===== config.mk =====
export PLATFORM = asap7
export DESIGN_NAME = id_ex_stage
export DESIGN_NICKNAME = d
export VERILOG_FILES = /design/src/rtl/id_ex_stage_pkg.sv /design/src/rtl/id_ex_stage_pipe_reg.sv /design/src/rtl/id_ex_stage.sv
export SDC_FILE = /design/constraint.sdc
export NUM_CORES = 1
export LEC_CHECK = 0
export BUFFER_PORTS_ARGS = -buffer_cell BUFx2_ASAP7_75t_R
export CAP_MARGIN = 20
export CELL_PAD_IN_SITES_DETAIL_PLACEMENT = 0
export CELL_PAD_IN_SITES_GLOBAL_PLACEMENT = 1
export CORE_ASPECT_RATIO = 1.4
export CORE_MARGIN = 2
export CORE_UTILIZATION = 34
export CORNER = BC
export DETAILED_ROUTE_END_ITERATION = 16
export PLACE_DENSITY_LB_ADDON = 0.1
export SLEW_MARGIN = 20
export SYNTH_ARGS = -nofsm -noshare
export SYNTH_HDL_FRONTEND = slang
export SYNTH_SLANG_ARGS = --single-unit

===== constraint.sdc =====
# times in ps, capacitances in fF
create_clock -name clk -period 140 [get_ports clk]
set_input_delay 21 -clock clk [delete_from_list [all_inputs] [get_ports clk]]
set_output_delay 21 -clock clk [all_outputs]
set_load 1 [all_outputs]

===== src/rtl/id_ex_stage_pkg.sv =====
// Shared encodings for the miniRV ID/EX stage: write-back selects, next-pc ops and sequencer states.
package id_ex_stage_pkg;

  localparam logic [1:0] WB_ALU  = 2'b00;
  localparam logic [1:0] WB_DRAM = 2'b01;
  localparam logic [1:0] WB_PC4  = 2'b10;
  localparam logic [1:0] WB_EXT  = 2'b11;

  // Bubbles clear the control bundle to zero, so pc+4 must stay the all-zero encoding.
  localparam logic [1:0] NPC_PC4 = 2'b00;

  typedef enum logic {
    ST_RUN   = 1'b0,
    ST_STALL = 1'b1
  } state_t;

endpackage


===== src/rtl/id_ex_stage_pipe_reg.sv =====
// Generic pipeline register: synchronous active-low reset, clear (bubble) beats load.
module id_ex_stage_pipe_reg #(
  parameter int W = 32
) (
  input  logic         clk,
  input  logic         rst_n,
  input  logic         load,
  input  logic         clear,
  input  logic [W-1:0] d,
  output logic [W-1:0] q
);

  // NOTE: reset is sampled inside the clocked block (synchronous), and all state uses <= so
  // every register sees pre-edge values regardless of block evaluation order.
  always_ff @(posedge clk) begin
    if (!rst_n)     q <= '0;
    else if (clear) q <= '0;
    else if (load)  q <= d;
  end

endmodule


===== src/rtl/id_ex_stage.sv =====
// ID/EX pipeline register with load-use stall and EX-redirect flush sequencing for miniRV.
// Optional build macro PERF_CNT_EN adds stall/flush performance counters.
module id_ex_stage
  import id_ex_stage_pkg::*;
#(
  parameter int DATA_W    = 32,
  parameter int REG_AW    = 5,
  parameter int ALU_OP_W  = 4,
  parameter int NPC_OP_W  = 2,
  parameter int MAX_STALL = 3
) (
  input  logic                clk,
  input  logic                rst_n,
  input  logic                ID_valid,
  input  logic [DATA_W-1:0]   ID_pc4,
  input  logic [DATA_W-1:0]   ID_ext,
  input  logic [DATA_W-1:0]   ID_rD1,
  input  logic [DATA_W-1:0]   ID_rD2,
  input  logic [REG_AW-1:0]   ID_wR,
  input  logic                ID_rf_we,
  input  logic [1:0]          ID_rf_wsel,
  input  logic [ALU_OP_W-1:0] ID_alu_op,
  input  logic                ID_alub_sel,
  input  logic                ID_ram_we,
  input  logic [NPC_OP_W-1:0] ID_npc_op,
  input  logic                data_hazard,
  input  logic                EX_redirect,
  output logic                EX_valid,
  output logic [DATA_W-1:0]   EX_pc4,
  output logic [DATA_W-1:0]   EX_ext,
  output logic [DATA_W-1:0]   EX_rD1,
  output logic [DATA_W-1:0]   EX_rD2,
  output logic [REG_AW-1:0]   EX_wR,
  output logic                EX_rf_we,
  output logic [1:0]          EX_rf_wsel,
  output logic [ALU_OP_W-1:0] EX_alu_op,
  output logic                EX_alub_sel,
  output logic                EX_ram_we,
  output logic [NPC_OP_W-1:0] EX_npc_op,
  output logic                pc_stall,
  output logic                ifid_stall,
  output logic                ifid_flush,
`ifdef PERF_CNT_EN
  output logic [31:0]         perf_stall_cnt,
  output logic [31:0]         perf_flush_cnt,
`endif
  output logic                stall_err
);

  localparam int DBUS_W = 4 * DATA_W;
  localparam int CBUS_W = 1 + REG_AW + 1 + 2 + ALU_OP_W + 1 + 1 + NPC_OP_W;
  localparam int CNT_W  = $clog2(MAX_STALL + 2);
  localparam logic [CNT_W-1:0] RUN_SAT   = CNT_W'(MAX_STALL + 1);
  localparam logic [CNT_W-1:0] RUN_LIMIT = CNT_W'(MAX_STALL);

  logic             stall_cycle;
  logic             bubble;
  state_t           state;
  logic [CNT_W-1:0] run_cnt;
  logic [CNT_W-1:0] run_nxt;

  // A redirect squashes the hazarding instruction, so it suppresses the stall.
  assign stall_cycle = data_hazard & ~EX_redirect;
  assign bubble      = EX_redirect | data_hazard;
  assign pc_stall    = stall_cycle;
  assign ifid_stall  = stall_cycle;
  assign ifid_flush  = EX_redirect;

  id_ex_stage_pipe_reg #(.W(DBUS_W)) u_data_reg (
    .clk   (clk),
    .rst_n (rst_n),
    .load  (1'b1),
    .clear (bubble),
    .d     ({ID_pc4, ID_ext, ID_rD1, ID_rD2}),
    .q     ({EX_pc4, EX_ext, EX_rD1, EX_rD2})
  );

  id_ex_stage_pipe_reg #(.W(CBUS_W)) u_ctrl_reg (
    .clk   (clk),
    .rst_n (rst_n),
    .load  (1'b1),
    .clear (bubble),
    .d     ({ID_valid, ID_wR, ID_rf_we, ID_rf_wsel, ID_alu_op, ID_alub_sel, ID_ram_we, ID_npc_op}),
    .q     ({EX_valid, EX_wR, EX_rf_we, EX_rf_wsel, EX_alu_op, EX_alub_sel, EX_ram_we, EX_npc_op})
  );

  // NOTE: every variable written here gets a default first, so no path can infer a latch.
  always_comb begin
    run_nxt = '0;
    if (stall_cycle) begin
      if (state == ST_RUN)         run_nxt = CNT_W'(1);
      else if (run_cnt == RUN_SAT) run_nxt = run_cnt;
      else                         run_nxt = run_cnt + CNT_W'(1);
    end
  end

  always_ff @(posedge clk) begin
    if (!rst_n) begin
      state     <= ST_RUN;
      run_cnt   <= '0;
      stall_err <= 1'b0;
    end else begin
      case (state)
        ST_RUN:   state <= stall_cycle ? ST_STALL : ST_RUN;
        ST_STALL: state <= stall_cycle ? ST_STALL : ST_RUN;
        default:  state <= ST_RUN;
      endcase
      run_cnt <= run_nxt;
      // A legal load-use costs one stall cycle; a run past the limit is a sticky fault.
      if (run_nxt > RUN_LIMIT) stall_err <= 1'b1;
    end
  end

`ifdef PERF_CNT_EN
  always_ff @(posedge clk) begin
    if (!rst_n) begin
      perf_stall_cnt <= '0;
      perf_flush_cnt <= '0;
    end else begin
      if (stall_cycle) perf_stall_cnt <= perf_stall_cnt + 32'd1;
      if (EX_redirect) perf_flush_cnt <= perf_flush_cnt + 32'd1;
    end
  end
`endif

endmodule


# --- Word-level counts from Yosys, hierarchy flattened ---
# Cells that the tools add are included.
word_totals:
  register_bits: 150
  input_bits: 149
  out_inout_bits: 149
op_classes:
  addsub: 1
  n_lt_le_gt_ge: 1
  eq_ne: 1
  muxes: 4
  bitwise_logic: 4
  reduce_logical: 1
op_table:
  columns: ["op", "n"]
  rows:
  - ["$mux 3", 3]
  - ["$add 3x1->3 const B", 1]
  - ["$eq 3x3->1 const B", 1]
  - ["$gt 3x2->1 const B", 1]
  - ["$not 1->1", 2]
  - ["$reduce_or 2->1", 1]
  - ["$and 1x1->1", 1]
  - ["$mux 1", 1]
  - ["$or 1x1->1", 1]

# --- Depth between registers and ports, before layout ---
# Gate-level depths: netlist of run 1.
depth:
  word_depth: 5
  depth_mapped: 6
  ltp_nobuf: 3

# --- Hierarchy ---
# From an unflattened synthesis of run 1, not the netlist that was laid out.
unflattened:
  hier_cells: 814
  area_unflattened_um2: 100.354
modules_own_cells:
  columns: ["module", "n_inst", "cells_each", "area_each_um2", "seq_area_each_um2"]
  rows:
  - ["id_ex_stage_pipe_reg at u_data_reg", 1, 698, 85.453, 37.325]
  - ["id_ex_stage_pipe_reg at u_ctrl_reg", 1, 92, 11.664, 4.957]
  - ["id_ex_stage", 1, 24, 3.237, 1.458]

# --- Worst setup path after synthesis of run 1 ---
# No wires, ideal clock.
synth_path:
  path_type: "input port to flip-flop"
  from: "in EX_redirect"
  to: "reg u_data_reg.q[100]"
  setup_time_ps: 14.9
  arrival_time_ps: 106.1
  setup_slack_ps: 19.0
  stages: 6
  n_path_buf: 3
  cell_sequence: "INVx2 AND3x1 BUFx6f BUFx12f BUFx12f AND2x4"
synth_between:
  elab_chain_cells: 2
synth_lines:
  columns: ["element", "line_no", "text"]
  rows:
  - ["start, declared", "id_ex_stage.sv:27", "input logic EX_redirect,"]
  - ["$or 1x1->1", "id_ex_stage.sv:64", "assign bubble = EX_redirect | data_hazard;"]
  - ["$reduce_or 2->1 (no source line)", null, null]
  - ["end signal, assigned", "id_ex_stage_pipe_reg.sv:16", "if (!rst_n) q <= '0;"]
  - ["end signal, assigned", "id_ex_stage_pipe_reg.sv:17", "else if (clear) q <= '0;"]
  - ["end signal, assigned", "id_ex_stage_pipe_reg.sv:18", "else if (load) q <= d;"]
  - ["end, declared", "id_ex_stage_pipe_reg.sv:10", "output logic [W-1:0] q"]
# Every way passes these cells.
# A chain may end at the register's enable or synchronous reset.

# --- Worst setup path in the final report of run 1 ---
layout_path:
  from: "reg u_data_reg.q[2]"
  to: "out EX_rD2[2]"
layout_lines:
  columns: ["element", "line_no", "text"]
  rows:
  - ["end, declared", "id_ex_stage.sv:32", "output logic [DATA_W-1:0] EX_rD2,"]
# No word-level cell between the ends.

==> metrics.yaml, run 1 <==
outcome: "finished, violations left"
violations: "negative hold slack, negative setup slack"
slew-limit-headroom_pct: 85.9
synth_fa_ha_area_share_pct: 0
clock_sinks: 150
drtAntennaViolNets: 0
gr-total-overflow: 0
io_buffers: 297
yosys.area_share.simple_pct: 23.1
synth_nets: 624
clockBufferDepth: 2
drt_iter0_drc: 65
use_m4_pct: 6.18
synth_comb_area_leader: "simple AND/OR/NAND/NOR gates"
antenna_cells: 0
post-synth-top-count-cell: "DFFHQNx1"
chipWidth_um: 16.1
final_max_slew_viol_count: 0
grt-busiest-layer: "M3"
io-pin-count: 298
totalWireLength_mm: 2.13
wl_m4_um: 284
ys_types: 14
critPathRequiredTime_ps: 119
wl_per_cell_um: 1.61
wl_m2_um: 659
grt_pass1_vias: 5664
synth-main-ff-cell: "DFFHQNx1"
synth_top_cell_by_area: "DFFHQNx1"
r2r_setup_slack_ps: 31
ys_async_sr_fraction_pct: 0
placed_area_sq_um: 93.6
hpwl_mm: 1.58
die_area_sq_um: 337
vias: 6223
routabilityCongestion: 0.550
yosys.area_share.xor_xnor_pct: 0.460
setup_ws_ps: -1.56
core_area_sq_um: 202
layout-drive-gt1-share_pct: 74.8
grt_use_m2_pct: 10.4
ys_seq_area_share_pct: 62.8
rows: 62
fin_crit_sh_pct: 101
whs_ps: -27.8
root_buffer: "BUFx4"
synth-compound-area-share_pct: 0.460
grt_pass1_wl_mm: 2.92
dr.pass1.iters: 4
maxCapViolations: 0
m3_usage_pct: 13.2
hold_viol: 14
rsz0062_at_grt: "true"
worstMarginPinSlew_ps: 45.2
via_per_inst: 4.69
min_path_type: "in -> reg"
startpoint_type: "flop"
clk_pin_slew_ps: 14
ir_drop_mv: 13.8
synthTopCellsByArea: "DFFHQNx1 (63%), AND2x2 (12%), AND2x4 (10%)"
power_leakage_uw: 0.0916
synth-seq-cells: 150
fmax_ghz: 7.06
drc: 0
post-route-util_pct: 65.5
fin_skew_ps: 2.63
syn_inst: 475
end_kind: "output pin"
area_growth_syn_to_layout_pct: 89.5
finalSetupViolCount: 15
htree_levels: 4
path_class: "reg -> out"
finalNetCount: 1340
syn_area_sq_um: 69.7
finalCriticalPeriod_ps: 142
yosys.area.top_type_share_pct: 62.8
yosys_warnings: 1
arrival_ps: 121
start_util_pct: 34.6
cts_buffers: 17
cts_setup_buffers: 0
track_usage_pct: 7.08
clkLatencyLatePin_ps: 61
tritoncts: "done"
m3_length_um: 994
design_area_sq_um: 132
grt_max_degree: 30
cp_max_fo: 1
synth_area_per_cell_sq_um: 0.147
die_h_um: 20.9
synthTopCellsByCount: "DFFHQNx1 (150), INVx1 (149), AND2x2 (96)"
p_per_area_nw_per_um2: 30300
-- area by class of cell --
type,instances,area (sq um)
flip-flops and latches,150,43.7
well taps,124,3.62
inverters,150,6.58
clock inverters,8,1.24
repair buffers,716,54.7
clock buffers,24,5.34
multi-input cells,156,16.9
fillers,1010,69.5
-- per-layer routing --
layer  vias to the layer above  part of all wire, %
M7                           -                    0
M6                           0                    0
M5                           0                  9.1
M4                         183                   13
M3                         391                   47
M2                        2941                   31
M1                        2708                    -
-- layout by cell type (no fill, tap or decap) --
master / instances
BUFx2: 562
BUFx3: 154
DFFHQNx1: 150
INVx1: 149
AND2x2: 96
AND2x4: 50
BUFx10: 16
BUFx24: 4
AND3x1: 3
INVx6: 3
BUFx6f: 3
OA21x2: 2
INVx3: 2
CKINVDCx5p33: 2
INVx2: 1
AND3x4: 1
XOR2x2: 1
NOR2x1: 1
XNOR2x2: 1
AO32x1: 1
BUFx4: 1
INVx5: 1
-- through the flow --
step           setup TNS, ps  worst slack [ps]  std cells  hold slack [ps]  total power [uW]
2_1_floorplan              0              19.0        475             22.9              1850
3_3_place_gp               0             0.907        888             35.9              1990
3_5_place_dp          -0.259            -0.186        888             36.0              2000
4_1_cts                 -168             -3.73       1106            -30.8              3910
5_1_grt                 -704             -8.31       1328            -31.4              4090
6_report               -13.3             -1.56       1328            -27.8              4000
-- final timing paths --
check,from,to,cells after the start
hold reg to reg,state,run_cnt[0],1
setup reg to reg,run_cnt[1],stall_err,3
setup / recovery,u_data_reg.q[2],EX_rD2[2],2
hold / removal,ID_ext[9],u_data_reg.q[73],2
-- report_power, final --
part	internal, uW	switching, uW
Sequential	1670	12.8
Combinational	340	154
Clock	1120	701
Total	3130	868
-- what timing repair did --
action / CTS / global route
gates resized for setup: 146 / 0
hold buffers: 186 / 222
setup endpoints to repair: 146 / 146
hold endpoints to repair: 150 / 88
-- cell families after synthesis --
group                  count (synthesis)
AND/OR/NAND/NOR                      151
XOR/XNOR                               2
flip-flops                           150
AO/OA/AOI/OAI                          3
buffers and inverters                169
-- critical path, cell delays in order (launching register included) --
cell	delay, ps
DFFHQNx1	37
INVx1	7
BUFx3	13
-- registers in the layout, summed over array words and instances (netlist names) --
register and flops:
run_cnt 3, state 1, u_data_reg.q 128, stall_err 1
u_ctrl_reg.q 17
No activity file was read; power rests on OpenSTA's default activity.
==> run 2, diff against run 1 <==
--- a/config.mk
+++ b/config.mk
@@ -10,12 +10,14 @@
 export CELL_PAD_IN_SITES_DETAIL_PLACEMENT = 0
 export CELL_PAD_IN_SITES_GLOBAL_PLACEMENT = 1
 export CORE_ASPECT_RATIO = 1.4
-export CORE_MARGIN = 2
+export CORE_MARGIN = 1
 export CORE_UTILIZATION = 34
 export CORNER = BC
 export DETAILED_ROUTE_END_ITERATION = 16
+export HOLD_SLACK_MARGIN = 8.0
 export PLACE_DENSITY_LB_ADDON = 0.1
 export SLEW_MARGIN = 20
 export SYNTH_ARGS = -nofsm -noshare
 export SYNTH_HDL_FRONTEND = slang
 export SYNTH_SLANG_ARGS = --single-unit
+export TNS_END_PERCENT = 50
==> run 2 against run 1 <==
  * The flow still finishes with violations (negative hold slack, negative setup slack)
  * Fmax is essentially flat
  * Clock power shrank 14%
  * Count of clock-buffer cells in the layout shrank 1
  * Register-to-register slack is essentially flat
  * Setup slack lost 0.088 ps
  * Via count shrank 1.8%
  * Clock skew shrank 0.44 ps
  * Largest power group is now sequential cells
  * Highest routed layer unchanged
==> metrics.yaml, run 2 (same netlist as run 1, synthesis figures left out) <==
min_path_type: "in -> reg"
whs_ps: -27.1
arrival_ps: 121
maxCapViolations: 0
post-route-util_pct: 64.8
hold_viol: 14
rsz0062_at_grt: "true"
chipWidth_um: 14.1
violations: "negative hold slack, negative setup slack"
fin_skew_ps: 2.19
slew-limit-headroom_pct: 76.1
totalWireLength_mm: 1.82
final_max_slew_viol_count: 0
critical_path.slowest_cell: "DFFHQNx1"
core_area_sq_um: 202
cp_max_fo: 2
antenna_cells: 0
die_area_sq_um: 267
drtAntennaViolNets: 0
top_register: "u_data_reg.q"
routabilityCongestion: 0.570
p_per_area_nw_per_um2: 28700
design_area_sq_um: 131
power_leakage_uw: 0.0905
placed_cells: 886
layout-drive-gt1-share_pct: 74.6
setup_ws_ps: -1.65
finalPower_uw: 3740
grt_pass1_vias: 5590
clock_sinks: 150
gr-total-overflow: 0
worstMarginPinSlew_ps: 76.4
path_class: "reg -> out"
drc: 0
cp_slowest_stage_delay_ps: 36
wl_per_cell_um: 1.37
dr.pass1.iters: 4
hold_start: "ID_ext[19]"
outcome: "finished, violations left"
vias: 6109
reg2reg_from: "run_cnt[1]"
clkLatencyLatePin_ps: 61
hpwl_mm: 1.30
io_buffers: 297
final_cells: 1323
placed_area_sq_um: 93.5
io-pin-count: 298
critical_path.top_delay_family: "flip-flops"
via_per_inst: 4.62
cp_cell_sequence: "INVx1 > BUFx3"
start_util_pct: 34.6
critPathLaunch: "stall_err"
layout_common_cells: "BUFx2 (559), BUFx3 (150), DFFHQNx1 (150), INVx1 (149), AND2x2 (96)"
register_area_sq_um: 43.7
cts_setup_buffers: 0
die_h_um: 18.9
clockBufferDepth: 2
nFillCells: 1015
multiInputGateArea_sq_um: 16.9
grt_max_degree: 49
fmax_ghz: 7.06
critPathRequiredTime_ps: 119
drt_iter0_drc: 53
root_buffer: "BUFx4"
clk_pin_slew_ps: 12
track_usage_pct: 7.89
finalSetupViolCount: 6
end_kind: "output pin"
layout_commonest_cell: "BUFx2"
path_buf_inv: 2
largest_reg_flops: 128
top_regs: "u_data_reg.q (128), u_ctrl_reg.q (17), run_cnt (3)"
finalCriticalPeriod_ps: 142
grt_pass1_wl_mm: 2.60
htree_levels: 4
tritoncts: "done"
fin_crit_sh_pct: 101
rows: 62
cts_buffers: 17
startpoint_type: "flop"
area_growth_syn_to_layout_pct: 87.4
finalNetCount: 1338
ir_drop_mv: 14.0
run 2: cell type report:
cell class                      instances  share of cell area (%)
Multi-Input combinational cell        156                    12.9
Clock inverter                          6                   0.335
Sequential cell                       150                    33.5
Tap cell                              124                    2.77
Inverter                              150                    5.04
Timing Repair Buffer                  714                    41.8
Clock buffer                           23                    3.61
run 2: layer usage:
metal / routed length (um) / vias to the layer above / GRT usage, %
M1: - / 2701 / -
M2: 551 / 2849 / 12.5
M3: 881 / 388 / 15.2
M4: 232 / 171 / 5.79
M5: 153 / 0 / 5.60
M6: 0 / 0 / 0
M7: 0 / - / 0
run 2: worst paths after layout:
check	endpoint	slack (ps)	depth (start not counted)
min reg2reg	run_cnt[0]	42	1
max	stall_err	-2	2
max reg2reg	stall_err	30	3
min	u_data_reg.q[83]	-27	2
run 2: what timing repair did:
item	in CTS	in global routing
gates resized for setup	141	5
hold endpoints to repair	150	150
endpoints found under the setup margin	141	146
hold buffers	186	222
run 2: power breakdown:
group | internal (uW) | switching (uW)
registers | 1670 | 12.8
clock network | 953 | 618
logic | 340 | 151
run 2: per-stage QoR:
step / worst slack, ps / setup TNS (ps)
floorplan: 19.0 / 0
global placement: 1.65 / 0
detailed placement: 1.77 / 0
CTS: -4.37 / -75.5
global route: -8.57 / -658
finish: -1.65 / -5.96
==> run 3, diff against run 2 <==
--- a/config.mk
+++ b/config.mk
@@ -16,6 +16,7 @@
 export DETAILED_ROUTE_END_ITERATION = 16
 export HOLD_SLACK_MARGIN = 8.0
 export PLACE_DENSITY_LB_ADDON = 0.1
+export RECOVER_POWER = 100
 export SLEW_MARGIN = 20
 export SYNTH_ARGS = -nofsm -noshare
 export SYNTH_HDL_FRONTEND = slang
==> run 3 against run 2 <==
  * The flow still finishes with violations (negative hold slack, negative setup slack)
  * Critical path depth did not move
  * Worst hold slack got worse by 0.069 ps
  * Via count barely moved
  * Count of clock-buffer cells in the layout did not move
  * Design area fell by 0.41%
  * Critical path type unchanged
  * Critical endpoint unchanged
  * Highest routed layer unchanged
==> metrics.yaml, run 3 (same netlist as run 1, synthesis figures left out) <==
outcome: "finished, violations left"
violations: "negative hold slack, negative setup slack"
arrival_ps: 120
cp_cell_sequence: "INVx1 > BUFx3"
vias: 6113
reg2reg_from: "run_cnt[1]"
critical_path.slowest_cell: "DFFHQNx1"
tritoncts: "done"
clkLatencyLatePin_ps: 61
dr.pass1.iters: 4
io-pin-count: 298
finalSetupViolCount: 6
ir_drop_mv: 14.0
hpwl_mm: 1.30
root_buffer: "BUFx4"
end_kind: "output pin"
placed_area_sq_um: 93.5
cts_buffers: 17
path_buf_inv: 2
r2r_cells: 3
grt_pass1_vias: 5590
area_growth_syn_to_layout_pct: 86.6
hold_viol: 14
startpoint_type: "flop"
layout_commonest_cell: "BUFx2"
routabilityCongestion: 0.570
antenna_cells: 0
cp_slowest_stage_delay_ps: 36
fin_crit_sh_pct: 101
via_per_inst: 4.62
whs_ps: -27.2
finalPower_uw: 3740
hold_path_depth: 2
design_area_sq_um: 130
largest_reg_flops: 128
critPathRequiredTime_ps: 119
rows: 62
finalCriticalPeriod_ps: 141
hold_end: "u_data_reg.q[42]"
critical_path.top_delay_family: "flip-flops"
cts_setup_buffers: 0
layout_common_cells: "BUFx2 (567), INVx1 (150), DFFHQNx1 (150), BUFx3 (147), AND2x2 (96)"
nFillCells: 1024
start_util_pct: 34.6
htree_levels: 4
die_area_sq_um: 267
fmax_ghz: 7.07
clk_pin_slew_ps: 12
grt_pass1_wl_mm: 2.60
totalWireLength_mm: 1.82
clockBufferDepth: 2
finalNetCount: 1338
power_leakage_uw: 0.0898
io_buffers: 297
clock_sinks: 150
r2r_setup_slack_ps: 31
track_usage_pct: 7.89
maxCapViolations: 0
setup_ws_ps: -1.46
grt_max_degree: 49
core_area_sq_um: 202
slew-limit-headroom_pct: 53.9
layout-drive-gt1-share_pct: 74.5
cp_max_fo: 2
worstMarginPinSlew_ps: 147
fin_skew_ps: 1.93
drc: 0
wl_per_cell_um: 1.38
die_h_um: 18.9
hold_start: "ID_rD1[10]"
path_class: "reg -> out"
p_per_area_nw_per_um2: 28800
final.setup.tns_ps: -5.82
gr-total-overflow: 0
drtAntennaViolNets: 0
drt_iter0_drc: 62
top_regs: "u_data_reg.q (128), u_ctrl_reg.q (17), run_cnt (3)"
min_path_type: "in -> reg"
r2r-end: "stall_err"
rsz0062_at_grt: "true"
final_max_slew_viol_count: 0
chipWidth_um: 14.1
top_register: "u_data_reg.q"
## run 3: cell types whose count changed in the layout (fill, tap and decap cells not counted)
cell    change
AND3x1      +1
AND3x4      -1
BUFx2       +8
BUFx3       -3
BUFx6f      -5
INVx1       +1
INVx2       -1
## run 3: what timing repair did
item | in CTS | in global routing
hold buffers | 186 | 222
gates resized for setup | 141 | 5
setup endpoints to repair | 141 | 146
endpoints found under the hold margin | 150 | 150
## run 3: worst max path at each step
| stage | from | end | slack [ps] | cells after the start |
|---|---|---|---|---|
| after floorplan | EX_redirect | u_data_reg.q[100] | 19 | 6 |
| after global placement | EX_redirect | u_data_reg.q[103] | 2 | 5 |
| after detailed placement | EX_redirect | u_ctrl_reg.q[7] | 2 | 5 |
| after CTS | stall_err | stall_err | -4 | 2 |
| after global routing | stall_err | stall_err | -9 | 2 |
| final | stall_err | stall_err | -1 | 2 |
## run 3: through the flow
step / std cells / util, % / setup WS, ps / hold slack (ps)
after floorplan: 475 / - / 19.0 / 22.9
after global placement: 886 / 46.4 / 1.65 / 35.9
after detailed placement: 886 / 46.4 / 1.77 / 36.0
after CTS: 1101 / 56.7 / -4.37 / -30.3
after global routing: 1323 / 64.5 / -8.57 / -31.8
final: 1323 / 64.5 / -1.46 / -27.2
## run 3: cell type report
type | count | area (sq um) | area share (%)
Clock buffer | 23 | 4.71 | 3.62
Clock inverter | 6 | 0.437 | 0.336
Inverter | 150 | 6.56 | 5.05
Multi-Input combinational cell | 156 | 16.8 | 12.9
Sequential cell | 150 | 43.7 | 33.6
Tap cell | 124 | 3.62 | 2.78
Timing Repair Buffer | 714 | 54.2 | 41.7
## run 3: per-layer routing
layer / wire length [um] / track usage [%]
M7: 0 / 0
M6: 0 / 0
M5: 153 / 5.60
M4: 232 / 5.79
M3: 885 / 15.2
M2: 551 / 12.5
## run 3: power breakdown
group	internal [uW]	switching [uW]	total, uW	leakage, uW
clock network	953	619	1570	0.00476
registers	1670	12.8	1680	0.0246
logic	338	151	489	0.0604
